## src/rtl/ps2_pkg.sv

```systemverilog
// Shared frame layout constants, transmitter state encoding and the frame
// validity rule for the PS/2 receiver.
package ps2_pkg;

  localparam int FRAME_BITS = 11;
  localparam int START_IDX  = 0;
  localparam int DATA_LSB   = 1;
  localparam int DATA_MSB   = 8;
  localparam int PAR_IDX    = 9;
  localparam int STOP_IDX   = 10;

  typedef enum logic [1:0] {
    TX_IDLE  = 2'd0,
    TX_WAIT  = 2'd1,
    TX_SHIFT = 2'd2
  } tx_state_t;

  // The frame is good when start is low, stop is high, and data plus parity
  // hold an odd number of ones.
  function automatic logic frame_good(input logic [FRAME_BITS-1:0] f);
    return (f[START_IDX] == 1'b0) && (f[STOP_IDX] == 1'b1) && (^f[PAR_IDX:DATA_LSB]);
  endfunction

endpackage

```

## src/rtl/ps2_serial_tx.sv

```systemverilog
// Free-running serial clock divider plus a byte transmitter that shifts data
// LSB first, changing bits on serial_clk falling edges only.
module ps2_serial_tx
  import ps2_pkg::*;
#(
  parameter int SER_DIV = 4
) (
  input  logic       clk,
  input  logic       rst_n,
  input  logic       load,
  input  logic [7:0] load_data,
  output logic       serial_clk,
  output logic       serial_clk_out,
  output logic       serial_out
);

  localparam int DIV_W = (SER_DIV > 1) ? $clog2(SER_DIV) : 1;

  logic [DIV_W-1:0] div_cnt_reg;
  logic             sclk_reg;
  logic             div_wrap;
  logic             sclk_fall;

  tx_state_t        state_reg, state_next;
  logic [7:0]       byte_reg, byte_next;
  logic [2:0]       idx_reg, idx_next;
  logic             sout_reg, sout_next;

  assign div_wrap  = (div_cnt_reg == DIV_W'(SER_DIV - 1));
  assign sclk_fall = div_wrap & sclk_reg;

  always_ff @(posedge clk or negedge rst_n) begin
    if (!rst_n) begin
      div_cnt_reg <= '0;
      sclk_reg    <= 1'b0;
      state_reg   <= TX_IDLE;
      byte_reg    <= '0;
      idx_reg     <= '0;
      sout_reg    <= 1'b1;
    end else begin
      if (div_wrap) begin
        div_cnt_reg <= '0;
        sclk_reg    <= ~sclk_reg;
      end else begin
        div_cnt_reg <= div_cnt_reg + 1'b1;
      end
      state_reg <= state_next;
      byte_reg  <= byte_next;
      idx_reg   <= idx_next;
      sout_reg  <= sout_next;
    end
  end

  // Bits leave from byte_reg[0]; the register shifts right as each bit goes out.
  always_comb begin
    state_next = state_reg;
    byte_next  = byte_reg;
    idx_next   = idx_reg;
    sout_next  = sout_reg;
    case (state_reg)
      TX_IDLE: begin
        if (load) begin
          byte_next  = load_data;
          state_next = TX_WAIT;
        end
      end
      TX_WAIT: begin
        if (sclk_fall) begin
          sout_next  = byte_reg[0];
          byte_next  = {1'b0, byte_reg[7:1]};
          idx_next   = '0;
          state_next = TX_SHIFT;
        end
      end
      TX_SHIFT: begin
        if (sclk_fall) begin
          if (idx_reg == 3'd7) begin
            sout_next  = 1'b1;
            state_next = TX_IDLE;
          end else begin
            sout_next = byte_reg[0];
            byte_next = {1'b0, byte_reg[7:1]};
            idx_next  = idx_reg + 1'b1;
          end
        end
      end
      default: begin
        sout_next  = 1'b1;
        state_next = TX_IDLE;
      end
    endcase
  end

  assign serial_clk     = sclk_reg;
  assign serial_clk_out = (state_reg == TX_SHIFT) & sclk_reg;
  assign serial_out     = sout_reg;

endmodule

```

## src/rtl/ps2_receiver.sv

```systemverilog
// PS/2 device-to-host receiver: synchronises the PS/2 lines, assembles and
// checks 11-bit frames, and forwards good data bytes to the serial transmitter.
module ps2_receiver
  import ps2_pkg::*;
#(
  parameter int TIMEOUT_CYCLES = 1000,
  parameter int SER_DIV        = 4
) (
  input  logic                  Clk,
  input  logic                  nReset,
  input  logic                  ps2_nclk,
  input  logic                  ndata,
  output logic [FRAME_BITS-1:0] serial_data,
  output logic                  valid,
  output logic                  led,
  output logic                  serial_clk,
  output logic                  serial_clk_out,
  output logic                  serial_out
);

  localparam int IDLE_W = $clog2(TIMEOUT_CYCLES + 1);

  // Index 0 carries the PS/2 clock, index 1 the PS/2 data.
  logic [1:0] sync_in;
  logic [1:0] s1_reg;
  logic [1:0] s2_reg;

  assign sync_in = {ndata, ps2_nclk};

  generate
    for (genvar gi = 0; gi < 2; gi++) begin : g_sync
      always_ff @(posedge Clk or negedge nReset) begin
        if (!nReset) begin
          s1_reg[gi] <= 1'b1;
          s2_reg[gi] <= 1'b1;
        end else begin
          s1_reg[gi] <= sync_in[gi];
          s2_reg[gi] <= s1_reg[gi];
        end
      end
    end
  endgenerate

  logic                  clk_prev_reg;
  logic [FRAME_BITS-1:0] shift_reg;
  logic [3:0]            bit_cnt_reg;
  logic [IDLE_W-1:0]     idle_cnt_reg;
  logic [FRAME_BITS-1:0] serial_data_reg;
  logic                  valid_reg;
  logic                  led_reg;

  logic                  fall;
  logic                  last_bit;
  logic [FRAME_BITS-1:0] shifted;

  assign fall     = clk_prev_reg & ~s2_reg[0];
  assign last_bit = (bit_cnt_reg == 4'(FRAME_BITS - 1));
  assign shifted  = {s2_reg[1], shift_reg[FRAME_BITS-1:1]};

  always_ff @(posedge Clk or negedge nReset) begin
    if (!nReset) begin
      clk_prev_reg    <= 1'b1;
      shift_reg       <= '0;
      bit_cnt_reg     <= '0;
      idle_cnt_reg    <= '0;
      serial_data_reg <= '0;
      valid_reg       <= 1'b0;
      led_reg         <= 1'b0;
    end else begin
      clk_prev_reg <= s2_reg[0];
      valid_reg    <= 1'b0;
      if (fall) begin
        idle_cnt_reg <= '0;
        if (last_bit) begin
          serial_data_reg <= shifted;
          shift_reg       <= '0;
          bit_cnt_reg     <= '0;
          valid_reg       <= frame_good(shifted);
          led_reg         <= ~frame_good(shifted);
        end else begin
          shift_reg   <= shifted;
          bit_cnt_reg <= bit_cnt_reg + 1'b1;
        end
      end else if (bit_cnt_reg != 4'd0) begin
        // A stalled partial frame is discarded; the last good frame stays visible.
        if (idle_cnt_reg == IDLE_W'(TIMEOUT_CYCLES - 1)) begin
          idle_cnt_reg <= '0;
          bit_cnt_reg  <= '0;
          shift_reg    <= '0;
          led_reg      <= 1'b1;
        end else begin
          idle_cnt_reg <= idle_cnt_reg + 1'b1;
        end
      end else begin
        idle_cnt_reg <= '0;
      end
    end
  end

  assign serial_data = serial_data_reg;
  assign valid       = valid_reg;
  assign led         = led_reg;

  // The transmitter sees each good frame one cycle after valid rises; frames
  // arriving while it is busy are ignored there.
  ps2_serial_tx #(
    .SER_DIV(SER_DIV)
  ) u_tx (
    .clk           (Clk),
    .rst_n         (nReset),
    .load          (valid_reg),
    .load_data     (serial_data_reg[DATA_MSB:DATA_LSB]),
    .serial_clk    (serial_clk),
    .serial_clk_out(serial_clk_out),
    .serial_out    (serial_out)
  );

endmodule

```

## config.mk

```make
export PLATFORM = ihp-sg13g2
export DESIGN_NAME = ps2_receiver
export DESIGN_NICKNAME = d
export VERILOG_FILES = /design/src/rtl/ps2_pkg.sv /design/src/rtl/ps2_serial_tx.sv /design/src/rtl/ps2_receiver.sv
export SDC_FILE = /design/constraint.sdc
export NUM_CORES = 1
export LEC_CHECK = 0
export ABC_AREA = 1
export BUFFER_PORTS_ARGS = -buffer_cell sg13g2_buf_4
export CAP_MARGIN = 20
export CORE_ASPECT_RATIO = 0.9
export CORE_MARGIN = 24
export CORE_UTILIZATION = 63
export CTS_CLUSTER_DIAMETER = 60
export CTS_CLUSTER_SIZE = 5
export DETAILED_ROUTE_END_ITERATION = 7
export GPL_ROUTABILITY_DRIVEN = 0
export PLACE_DENSITY = 0.83
export SYNTH_ARGS = -nofsm -noshare
export SYNTH_HDL_FRONTEND = slang
export SYNTH_SLANG_ARGS = --single-unit
```

## constraint.sdc

```tcl
create_clock -name Clk -period 2.4 [get_ports Clk]
set_clock_uncertainty 0.1 [all_clocks]
set_input_delay 0.12 -clock Clk [delete_from_list [all_inputs] [get_ports Clk]]
set_output_delay 0.12 -clock Clk [all_outputs]
set_load 0.005 [all_outputs]
```

# Yosys cells after proc, flatten, opt, wreduce, memory -nomap -nowiden
# Index checks and enable logic that the tools add are counted.
[word_totals]
register_bits = 60
output_inout_bits = 16
[classes]
n_addsub = 4
n_eq_ne = 12
mux = 36
n_bitwise = 8
reduce_logical = 16
[ops]
columns = ["operator", "count"]
rows = [
  ["$mux 11", 4],
  ["$mux 8", 4],
  ["$mux 10", 3],
  ["$pmux 8 s3", 1],
  ["$mux 4", 4],
  ["$add 10x1->10 const B", 1],
  ["$eq 10x10->1 const B", 1],
  ["$mux 2", 5],
  ["$mux 1", 9],
  ["$mux 3", 3],
  ["$reduce_xor 9->1", 1],
  ["$ne 2x1->1 const B", 4],
  ["$reduce_and 4->1", 2],
  ["$pmux 2 s3", 1],
  ["$pmux 3 s2", 1],
  ["$reduce_and 3->1", 2],
  ["$reduce_bool 2->1", 3],
  ["$not 1->1", 5],
  ["$reduce_and 5->1", 1],
  ["$add 4x1->4 const B", 1],
  ["$eq 2x2->1 const B", 2],
  ["$eq 4x4->1 const B", 1],
  ["$ne 2x2->1 const B", 2],
  ["$reduce_and 2->1", 2],
  ["10 further kinds", 13],
]

# Depth between registers and ports, before layout
# Gate-level depths: netlist of the first run.
[depth]
ltp_word = 6
mapped_depth = 12
mapped_depth_nobuf = 12

# By module
# A second synthesis of the first run with hierarchy kept.
[hier_totals]
hier_cells = 306
area_unflattened_um2 = 4989.6
[modules_own_cells]
columns = ["mod", "n_inst", "cells_each", "area_per_inst_um2"]
rows = [
  ["ps2_receiver", 1, 193, 3387.5],
  ["ps2_serial_tx", 1, 113, 1602.1],
]

# Least setup slack after synthesis of the first run
# No wires, ideal clock.
[synth_path]
path_type = "reg-to-reg"
startpoint = "register u_tx.state_reg[1]"
endpoint = "register u_tx.byte_reg[5]"
setup_ns = 0.126
t_arrival_ns = 0.842
setup_slack_ns = 1.332
path_stages_with_launch = 11
n_path_buf = 1
period_less_slack_ns = 1.068
path_cell_list = "dfrbpq_1 -> inv_2 -> nor2_2 -> nor2_2 -> nor2_2 -> a21oi_2 -> inv_2 -> nor2b_2 -> buf_8 -> nand2_2 -> o21ai_1"
[synth_via]
elab_chain_len = 3
elab_cells_between_ends = 10
cone_classes = "eq/ne (6); mux (1); reduce/logical (3)"
[synth_lines]
columns = ["element", "line", "text"]
rows = [
  ["from (decl)", "ps2_serial_tx.sv:24", "tx_state_t state_reg, state_next;"],
  ["from (signal assigned)", "ps2_serial_tx.sv:47", "state_reg <= state_next;"],
  ["$eq 2x2->1, or another cell as far along", "ps2_serial_tx.sv:60", "case (state_reg)"],
  ["$ne 2x1->1 (no source line), or another cell as far along", "n/a", ""],
  ["$reduce_and 5->1 (no source line)", "n/a", ""],
  ["to (signal assigned)", "ps2_serial_tx.sv:48", "byte_reg <= byte_next;"],
  ["to (decl)", "ps2_serial_tx.sv:25", "logic [7:0] byte_reg, byte_next;"],
]
# Parallel ways exist; a longest one is shown, timed or not.
# A chain may end at the register's enable or synchronous reset.

# Final worst setup path of the first run
[layout_path]
startpoint = "register bit_cnt_reg[1]"
endpoint = "register serial_data_reg[7], in the netlist serial_data[7]"
[layout_via]
elab_chain_len = 2
[layout_lines]
columns = ["element", "line", "text"]
rows = [
  ["from (decl)", "ps2_receiver.sv:46", "logic [3:0] bit_cnt_reg;"],
  ["from (signal assigned)", "ps2_receiver.sv:82", "bit_cnt_reg <= bit_cnt_reg + 1'b1;"],
  ["$eq 4x4->1", "ps2_receiver.sv:57", "assign last_bit = (bit_cnt_reg == 4'(FRAME_BITS - 1));"],
  ["$reduce_and 2->1 (no source line)", "n/a", ""],
  ["to (signal assigned)", "ps2_receiver.sv:75", "serial_data_reg <= shifted;"],
  ["to (decl)", "ps2_receiver.sv:48", "logic [FRAME_BITS-1:0] serial_data_reg;"],
]
# Every way passes these cells.

==> results.cfg, run 1 <==
[die]
die_h_um = 131
pin_count = 20
initial_core_util = 0.662
rows = 21
die_area_um2 = 18500
die_width_um = 141
nWellTaps = 0
core_area_um2 = 7350

[power_and_ir_drop]
p_comb_frac = 0.178
p_leak_uw = 0.146
power.switching_uw = 676
power_frac_clock = 0.259
p_sw_frac = 0.226
peakVddDrop_mv = 3.66
pwr-share-seq = 0.563
p_total_uw = 3000
p_per_area_nw_per_um2 = 531
p_int_uw = 2320

[setup_path]
required_ns = 2.49
crit_buf_inv = 3
cp_top_family = simple AND/OR/NAND/NOR gates
cpMaxStageDelayCell = nand2_1
critPathMaxFanout = 8
crit_arrival_ns = 1.56
crit_path_cell_trace = inv_1 -> nor4_1 -> nand2_1 -> buf_2 -> buf_1 -> o21ai_1
cpPeakStageDelay_ns = 0.28
cp-end-kind = flip-flop
start_kind = flip-flop
crit_type = reg -> reg

[detailed_routing]
highest_layer = Metal4
drtPass1Iterations = 4
routedWlPerCell_um = 20.4
drt_iter0_drc = 97
num_vias = 1985
via_per_inst = 5.77
wl_metal2_mm = 3.92
dr_wl_metal4_um = 191
routed_wirelength_mm = 7.03
ant_nets = 0
wl_metal3_mm = 2.92
drc_errors = 0

[logic_synthesis]
synth.yosys.seq_area_share = 0.594
synthCells = 291
synth.most_common_cell = dfrbpq_1
syn_nets = 295
synthTopCellsByCount = dfrbpq_1, nand2_1, o21ai_1
ys_seq_elements = 59
netlist-cell-type-count = 28
synth_area_leaders = dfrbpq_1, nand2_1, o21ai_1
syn_avg_cell_area_um2 = 16.7
synth-main-ff-cell = dfrbpq_1
synth_area_leader_cell = dfrbpq_1
synth_top_area_share = 0.594
synth_warnings = 1
syn_area_um2 = 4870

[clock_tree]
cts.sinks = 59
cts_buffers = 17
cts_setup_buffers = 0
path_clk_slew_ns = 0.03
clk_path_buf_depth = 2
cts_tree = built
clock_latency_ns = 0.33
clockRootBuffer = buf_4
cts-htree-levels = 4

[grt]
grt_pass1_wl_mm = 11.5
antenna_found_initial = 0
grt_max_degree = 17
gr-usage-all-layers = 0.0570
first_global_vias = 1968
overflow = 0

[hold_path]
min_path_type = reg -> reg

[run]
maxCapViolCount = 0

[sta]
setup_viol = 0
fmax_ghz = 0.680
slew_headroom = 0.904
slew_violations = 0
finalCritPeriodShare = 0.612
final.min_clock_period_ns = 1.47
rsz0062_at_grt = no
whs_ns = 0.0980
fin_tns_setup_ns = 0
drv_fanout = 1
tightest_slew_ns = 0.240
final_hold_viol_count = 0

[final_layout]
area_growth_syn_to_layout_pct = 15.9
finalNetCount = 345
drive_above_1_share = 0.169
layout.cells.non_filler = 344
diodes = 0
largest_reg_flops = 11
design_area_um2 = 5640
fillers = 310

[run_status]
status = complete, but fails checks
violations = max-fanout violations

[placement]
io_buffers = 19
hpwl_mm = 5.21
place_area_um2 = 5170
dp.cells = 319
## final cells by class
class,instances,area [um2],area share
multi-input combinational,182,1650,0.292
timing repair buffer,38,445,0.0788
clock inverter,5,27.2,0.00482
sequential,59,2890,0.512
clock buffer,17,392,0.0695
inverter,43,240,0.0425
## layout by cell type (no fill, tap or decap), types with 5 or more instances in the layout
| master | count |
|---|---|
| nor3_1 | 10 |
| buf_1 | 14 |
| nand2_1 | 58 |
| xnor2_1 | 7 |
| nor2_1 | 18 |
| inv_1 | 45 |
| buf_8 | 16 |
| dfrbpq_1 | 59 |
| buf_4 | 20 |
| a21oi_1 | 5 |
| nand3_1 | 10 |
| o21ai_1 | 42 |
## power by group through the flow
stage          Sequential [uW]  Combinational, uW  Clock, uW
3_3_place_gp              1690                505          0
3_5_place_dp              1700                523          0
2_1_floorplan             1670                394          0
5_1_grt                   1700                599        835
6_report                  1690                533        777
4_1_cts                   1690                532        788
## kinds of logic after synthesis
kind of cell,Yosys count,share of synthesized area
AND/OR/NAND/NOR,122,0.213
AO/OA/AOI/OAI,50,0.0954
buffers and inverters,50,0.0675
flip-flops,59,0.594
XOR/XNOR,10,0.0298
## routing by layer
metal / track usage / vias up
Metal2: 0.150 / 871
Metal5: 0 / -
Metal1: - / 1076
Metal3: 0.0849 / 38
Metal4: 0 / 0
## worst paths after layout
check	startpoint	endpoint	slack [ns]	cells after the start
worst min-delay path	s1_reg[0]	s2_reg[0]	0.1	0
worst min register to register	s1_reg[0]	s2_reg[0]	0.1	0
max in group asynchronous	nReset	serial_data[5]	1.21	5
min in group asynchronous	nReset	idle_cnt_reg[9]	0.25	2
worst max register to register	bit_cnt_reg[1]	serial_data[7]	0.93	6
worst max-delay path	bit_cnt_reg[1]	serial_data[7]	0.93	6
## through the flow
step / setup slack (ns) / utilization
final: 0.930 / 0.767
after global routing: 0.765 / 0.767
after CTS: 0.951 / 0.767
after detailed placement: 0.966 / 0.703
after global placement: 1.03 / 0.703
after floorplan: 1.33 / -
## what timing repair did
action                                 CTS  global route
endpoints found under the hold margin    5             0
hold buffers                             3             0
resized for setup                        0             0
setup endpoints to repair                0             0
(Power assumes the default switching activity.)
==> run 2, diff against run 1 <==
--- a/config.mk
+++ b/config.mk
@@ -10,12 +10,12 @@
 export CAP_MARGIN = 20
 export CORE_ASPECT_RATIO = 0.9
 export CORE_MARGIN = 24
-export CORE_UTILIZATION = 63
+export CORE_UTILIZATION = 53
 export CTS_CLUSTER_DIAMETER = 60
 export CTS_CLUSTER_SIZE = 5
 export DETAILED_ROUTE_END_ITERATION = 7
 export GPL_ROUTABILITY_DRIVEN = 0
-export PLACE_DENSITY = 0.83
+export PLACE_DENSITY = 0.74
 export SYNTH_ARGS = -nofsm -noshare
 export SYNTH_HDL_FRONTEND = slang
 export SYNTH_SLANG_ARGS = --single-unit
==> constraint.sdc (replaced) <==
create_clock -name Clk -period 1.2 [get_ports Clk]
set_clock_uncertainty 0.1 [all_clocks]
set_input_delay 0.06 -clock Clk [delete_from_list [all_inputs] [get_ports Clk]]
set_output_delay 0.06 -clock Clk [all_outputs]
set_load 0.005 [all_outputs]
==> run 2 against run 1 <==
  * Non-clock buffer count is 18 higher
  * The run still ends with max-fanout violations unresolved
  * Flip-flop and latch count unchanged
  * Sequential share of layout area decreased by 2.0 points
  * Final cell count increased by 5.2%
  * Design area up 4.2%
  * Routed wire length fell by 0.33%
  * First-iteration DRC count grew 1.0%
  * Total power grew 100%
  * Register-to-register slack lost 0.92 ns
==> results.cfg, run 2 (synthesized netlist as in run 1, its figures left out) <==
[die]
core_area_um2 = 8760
initial_core_util = 0.555
die_h_um = 139
rows = 23
nWellTaps = 0
pin_count = 20
die_area_um2 = 20700
die_width_um = 149

[hold_path]
min_path_type = reg -> reg
worst_hold_startpoint = s1_reg[1]

[detailed_routing]
dr_wl_metal4_um = 138
ant_nets = 0
drc_errors = 0
via_per_inst = 5.42
drt_iter0_drc = 98
wl_metal2_mm = 3.86
wl_metal3_mm = 3.01
routed_wirelength_mm = 7.00
num_vias = 1962
routedWlPerCell_um = 19.3
drtPass1Iterations = 4

[sta]
finalWorstSetupSlack_ns = 0.00842
whs_ns = 0.0953
drv_fanout = 1
rsz0062_at_grt = yes
slew_violations = 0
final.min_clock_period_ns = 1.19
tightest_slew_ns = 0.244
finalCritPeriodShare = 0.993
fmax_ghz = 0.839
slew_headroom = 0.903
setup_viol = 0
final_hold_viol_count = 0

[final_layout]
largest_reg_flops = 11
design_area_um2 = 5880
area_growth_syn_to_layout_pct = 20.8
finalNetCount = 363
drive_above_1_share = 0.218
fillers = 412
layout.cells.non_filler = 362
mostFrequentLayoutCells = nand2_1, dfrbpq_1, inv_1
diodes = 0

[power_and_ir_drop]
p_per_area_nw_per_um2 = 1040
peakVddDrop_mv = 22.7
p_leak_uw = 0.221

[clock_tree]
clockRootBuffer = buf_4
cts.sinks = 59
cts_buffers = 17
path_clk_slew_ns = 0.03
cts_tree = built
clk_path_buf_depth = 2
clock_latency_ns = 0.32
cts-htree-levels = 4

[setup_path]
crit_buf_inv = 3
crit_arrival_ns = 1.29
rr_startpoint = idle_cnt_reg[1]
start_kind = flip-flop
critPathMaxFanout = 7
crit_type = reg -> reg
required_ns = 1.30
crit_path_cell_trace = nand2_2 -> nor2b_2 -> inv_2 -> nor2_2 -> inv_2 -> nor3_2 -> nand2_1 -> nand2_2 -> nand2b_2 -> buf_1 -> nor2_1
cp-end-kind = flip-flop
cp_top_family = simple AND/OR/NAND/NOR gates
cpPeakStageDelay_ns = 0.19
cpMaxStageDelayCell = dfrbpq_2
crit_start = idle_cnt_reg[1]

[grt]
grt_pass1_wl_mm = 11.4
overflow = 0
first_global_vias = 1995
antenna_found_initial = 0
gr-usage-all-layers = 0.0491
grt_max_degree = 17

[run_status]
violations = max-fanout violations
status = complete, but fails checks

[run]
maxCapViolCount = 0

[placement]
place_area_um2 = 5300
io_buffers = 19
dp.cells = 330
place_ws_ns = 0.00919
hpwl_mm = 5.24
-- run 2: final cells by class --
type	count	area [um2]	area share
Sequential cell	59	2890	0.492
Timing Repair Buffer	56	653	0.111
Multi-Input combinational cell	182	1670	0.284
Clock inverter	5	27.2	0.00463
Inverter	43	243	0.0414
Clock buffer	17	392	0.0667
-- run 2: layer usage --
metal | global-route usage | vias up | share of wire
Metal5 | 0 | - | 0
Metal1 | - | 1113 | -
Metal2 | 0.122 | 827 | 0.55
Metal3 | 0.0789 | 22 | 0.43
Metal4 | 0 | 0 | 0.020
-- run 2: worst register-to-register path: cells and delay by family (launching register included) --
kind	cells	stage delay [ns]
buffers and inverters	3	0.16
flip-flops	1	0.19
AND/OR/NAND/NOR	8	0.60
-- run 2: what timing repair did --
item	4_1_cts	5_1_grt
endpoints found under the setup margin	0	22
hold buffers	3	0
endpoints found under the hold margin	15	0
gates resized for setup	0	13
setup buffers	0	7
-- run 2: path summary, 6_finish.rpt --
| kind | slack (ns) | depth (start not counted) | end |
|---|---|---|---|
| setup / recovery | 0.008 | 11 | valid |
| hold / removal | 0.1 | 0 | s2_reg[1] |
| setup reg to reg | 0.008 | 11 | valid |
| hold reg to reg | 0.1 | 0 | s2_reg[1] |
| max in group asynchronous | 0.44 | 4 | shift_reg[7] |
| min in group asynchronous | 0.35 | 3 | idle_cnt_reg[7] |
-- run 2: power by group --
| part | switching (uW) | internal, uW | total [uW] |
|---|---|---|---|
| clock | 543 | 1010 | 1560 |
| sequential | 174 | 3200 | 3380 |
| combinational | 643 | 515 | 1160 |
-- run 2: stage by stage --
stage	power, uW	util	setup TNS (ns)
6_report	6090	0.671	0
4_1_cts	6080	0.659	0
3_5_place_dp	4500	0.605	0
3_3_place_gp	4460	0.605	0
5_1_grt	6400	0.671	-0.684
2_1_floorplan	4140	-	0
==> run 3, diff against run 2 <==
--- a/config.mk
+++ b/config.mk
@@ -15,6 +15,7 @@
 export CTS_CLUSTER_SIZE = 5
 export DETAILED_ROUTE_END_ITERATION = 7
 export GPL_ROUTABILITY_DRIVEN = 0
+export MAX_ROUTING_LAYER = Metal4
 export PLACE_DENSITY = 0.74
 export SYNTH_ARGS = -nofsm -noshare
 export SYNTH_HDL_FRONTEND = slang
==> run 3 against run 2 <==
  * The flow still finishes with violations (max-fanout violations)
  * Count of clock-buffer cells in the layout unchanged
  * Sequential power about the same
  * Total power about the same
  * First-iteration DRC count up 1.0%
  * Routed wire length shrank 0.19%
  * Largest power group unchanged
==> results.cfg, run 3 (synthesized netlist as in run 1, its figures left out) <==
[grt]
grt_pass1_wl_mm = 11.4
grt_max_degree = 17
antenna_found_initial = 0
overflow = 0
first_global_vias = 2010
gr-usage-all-layers = 0.0679

[setup_path]
rr_startpoint = idle_cnt_reg[0]
crit_arrival_ns = 1.28
r2r.worst_path.cells = 11
start_kind = flip-flop
reg2reg_to = valid
regToRegSetupSlack_ns = 0.02
required_ns = 1.30
cp-end-kind = flip-flop
crit_type = reg -> reg
critPathMaxFanout = 6

[run_status]
violations = max-fanout violations
status = complete, but fails checks

[clock_tree]
clk_path_buf_depth = 2
cts_buffers = 17
cts.sinks = 59
path_clk_slew_ns = 0.03
cts-htree-levels = 4
clock_latency_ns = 0.33
clockRootBuffer = buf_4
cts_tree = built

[final_layout]
drive_above_1_share = 0.213
diodes = 0
layout.cells.non_filler = 361
largest_reg_flops = 11
design_area_um2 = 5860
area_growth_syn_to_layout_pct = 20.5
mostFrequentLayoutCells = nand2_1, dfrbpq_1, inv_1
finalNetCount = 362

[sta]
tightest_slew_ns = 0.239
finalCritPeriodShare = 0.986
slew_headroom = 0.905
final_hold_viol_count = 0
drv_fanout = 1
final.min_clock_period_ns = 1.18
setup_viol = 0
fin_tns_setup_ns = 0
finalWorstSetupSlack_ns = 0.0162
slew_violations = 0
rsz0062_at_grt = yes
fmax_ghz = 0.845

[placement]
place_ws_ns = 0.00919
hpwl_mm = 5.24
place_area_um2 = 5300
dp.cells = 330
io_buffers = 19

[die]
die_area_um2 = 20700
pin_count = 20
rows = 23
nWellTaps = 0
initial_core_util = 0.555
die_h_um = 139
die_width_um = 149
core_area_um2 = 8760

[hold_path]
hold_end = s2_reg[1]
hold_depth = 0
min_path_type = reg -> reg
worst_hold_startpoint = s1_reg[1]

[power_and_ir_drop]
p_leak_uw = 0.222
peakVddDrop_mv = 22.7
p_per_area_nw_per_um2 = 1040

[detailed_routing]
num_vias = 1978
ant_nets = 0
routedWlPerCell_um = 19.4
drtPass1Iterations = 4
routed_wirelength_mm = 6.99
drc_errors = 0
drt_iter0_drc = 99
via_per_inst = 5.48

[run]
maxCapViolCount = 0
## run 3: worst max-delay path, stage by stage, from the launching register on
cell      delay [ns]
dfrbpq_2        0.19
nand2_2         0.06
nor2b_2         0.08
inv_2           0.04
nor2_2          0.05
inv_2           0.04
nor3_2          0.10
nand2_1         0.08
nand2_2         0.08
nand2b_2        0.08
buf_1           0.08
nor2_1          0.06
## run 3: layer usage
layer	track usage	vias to the layer above	routed length [um]
Metal5	-	-	0
Metal4	0	0	115
Metal3	0.0792	32	2980
Metal2	0.121	837	3890
Metal1	-	1109	-
## run 3: report_power, final
| part | total (uW) | switching, uW | internal, uW |
|---|---|---|---|
| sequential | 3380 | 173 | 3200 |
| clock | 1560 | 546 | 1010 |
| combinational | 1160 | 644 | 515 |
| total | 6090 | 1360 | 4730 |
## run 3: what timing repair did
| action | 4_1_cts | 5_1_grt |
|---|---|---|
| resized for setup | 0 | 11 |
| endpoints found under the hold margin | 15 | 0 |
| endpoints found under the setup margin | 0 | 23 |
| setup buffers | 0 | 6 |
| hold buffers | 3 | 0 |
## run 3: worst max-delay path by stage
stage	start	end	slack [ns]	depth (start not counted)
after floorplan	u_tx.state_reg[1]	u_tx.byte_reg[5]	0.13	10
after global placement	idle_cnt_reg[0]	shift_reg[9]	0.07	10
after detailed placement	idle_cnt_reg[0]	shift_reg[7]	0.009	10
after CTS	idle_cnt_reg[0]	shift_reg[5]	0.002	10
after global routing	idle_cnt_reg[0]	valid	-0.08	11
final	idle_cnt_reg[0]	valid	0.02	11
## run 3: layout make-up
type	instances	area, um2
fillers	415	2900
flip-flops and latches	59	2890
multi-input cells	182	1660
repair buffers	55	644
clock buffers	17	392
inverters	43	243
clock inverters	5	27.2
## run 3: stage by stage
| stage | hold slack, ns | power (uW) | util |
|---|---|---|---|
| 2_1_floorplan | 0.0108 | 4140 | - |
| 3_3_place_gp | 0.0834 | 4460 | 0.605 |
| 3_5_place_dp | 0.0825 | 4500 | 0.605 |
| 4_1_cts | 0.0977 | 6080 | 0.659 |
| 5_1_grt | 0.101 | 6390 | 0.669 |
| 6_report | 0.0953 | 6090 | 0.669 |
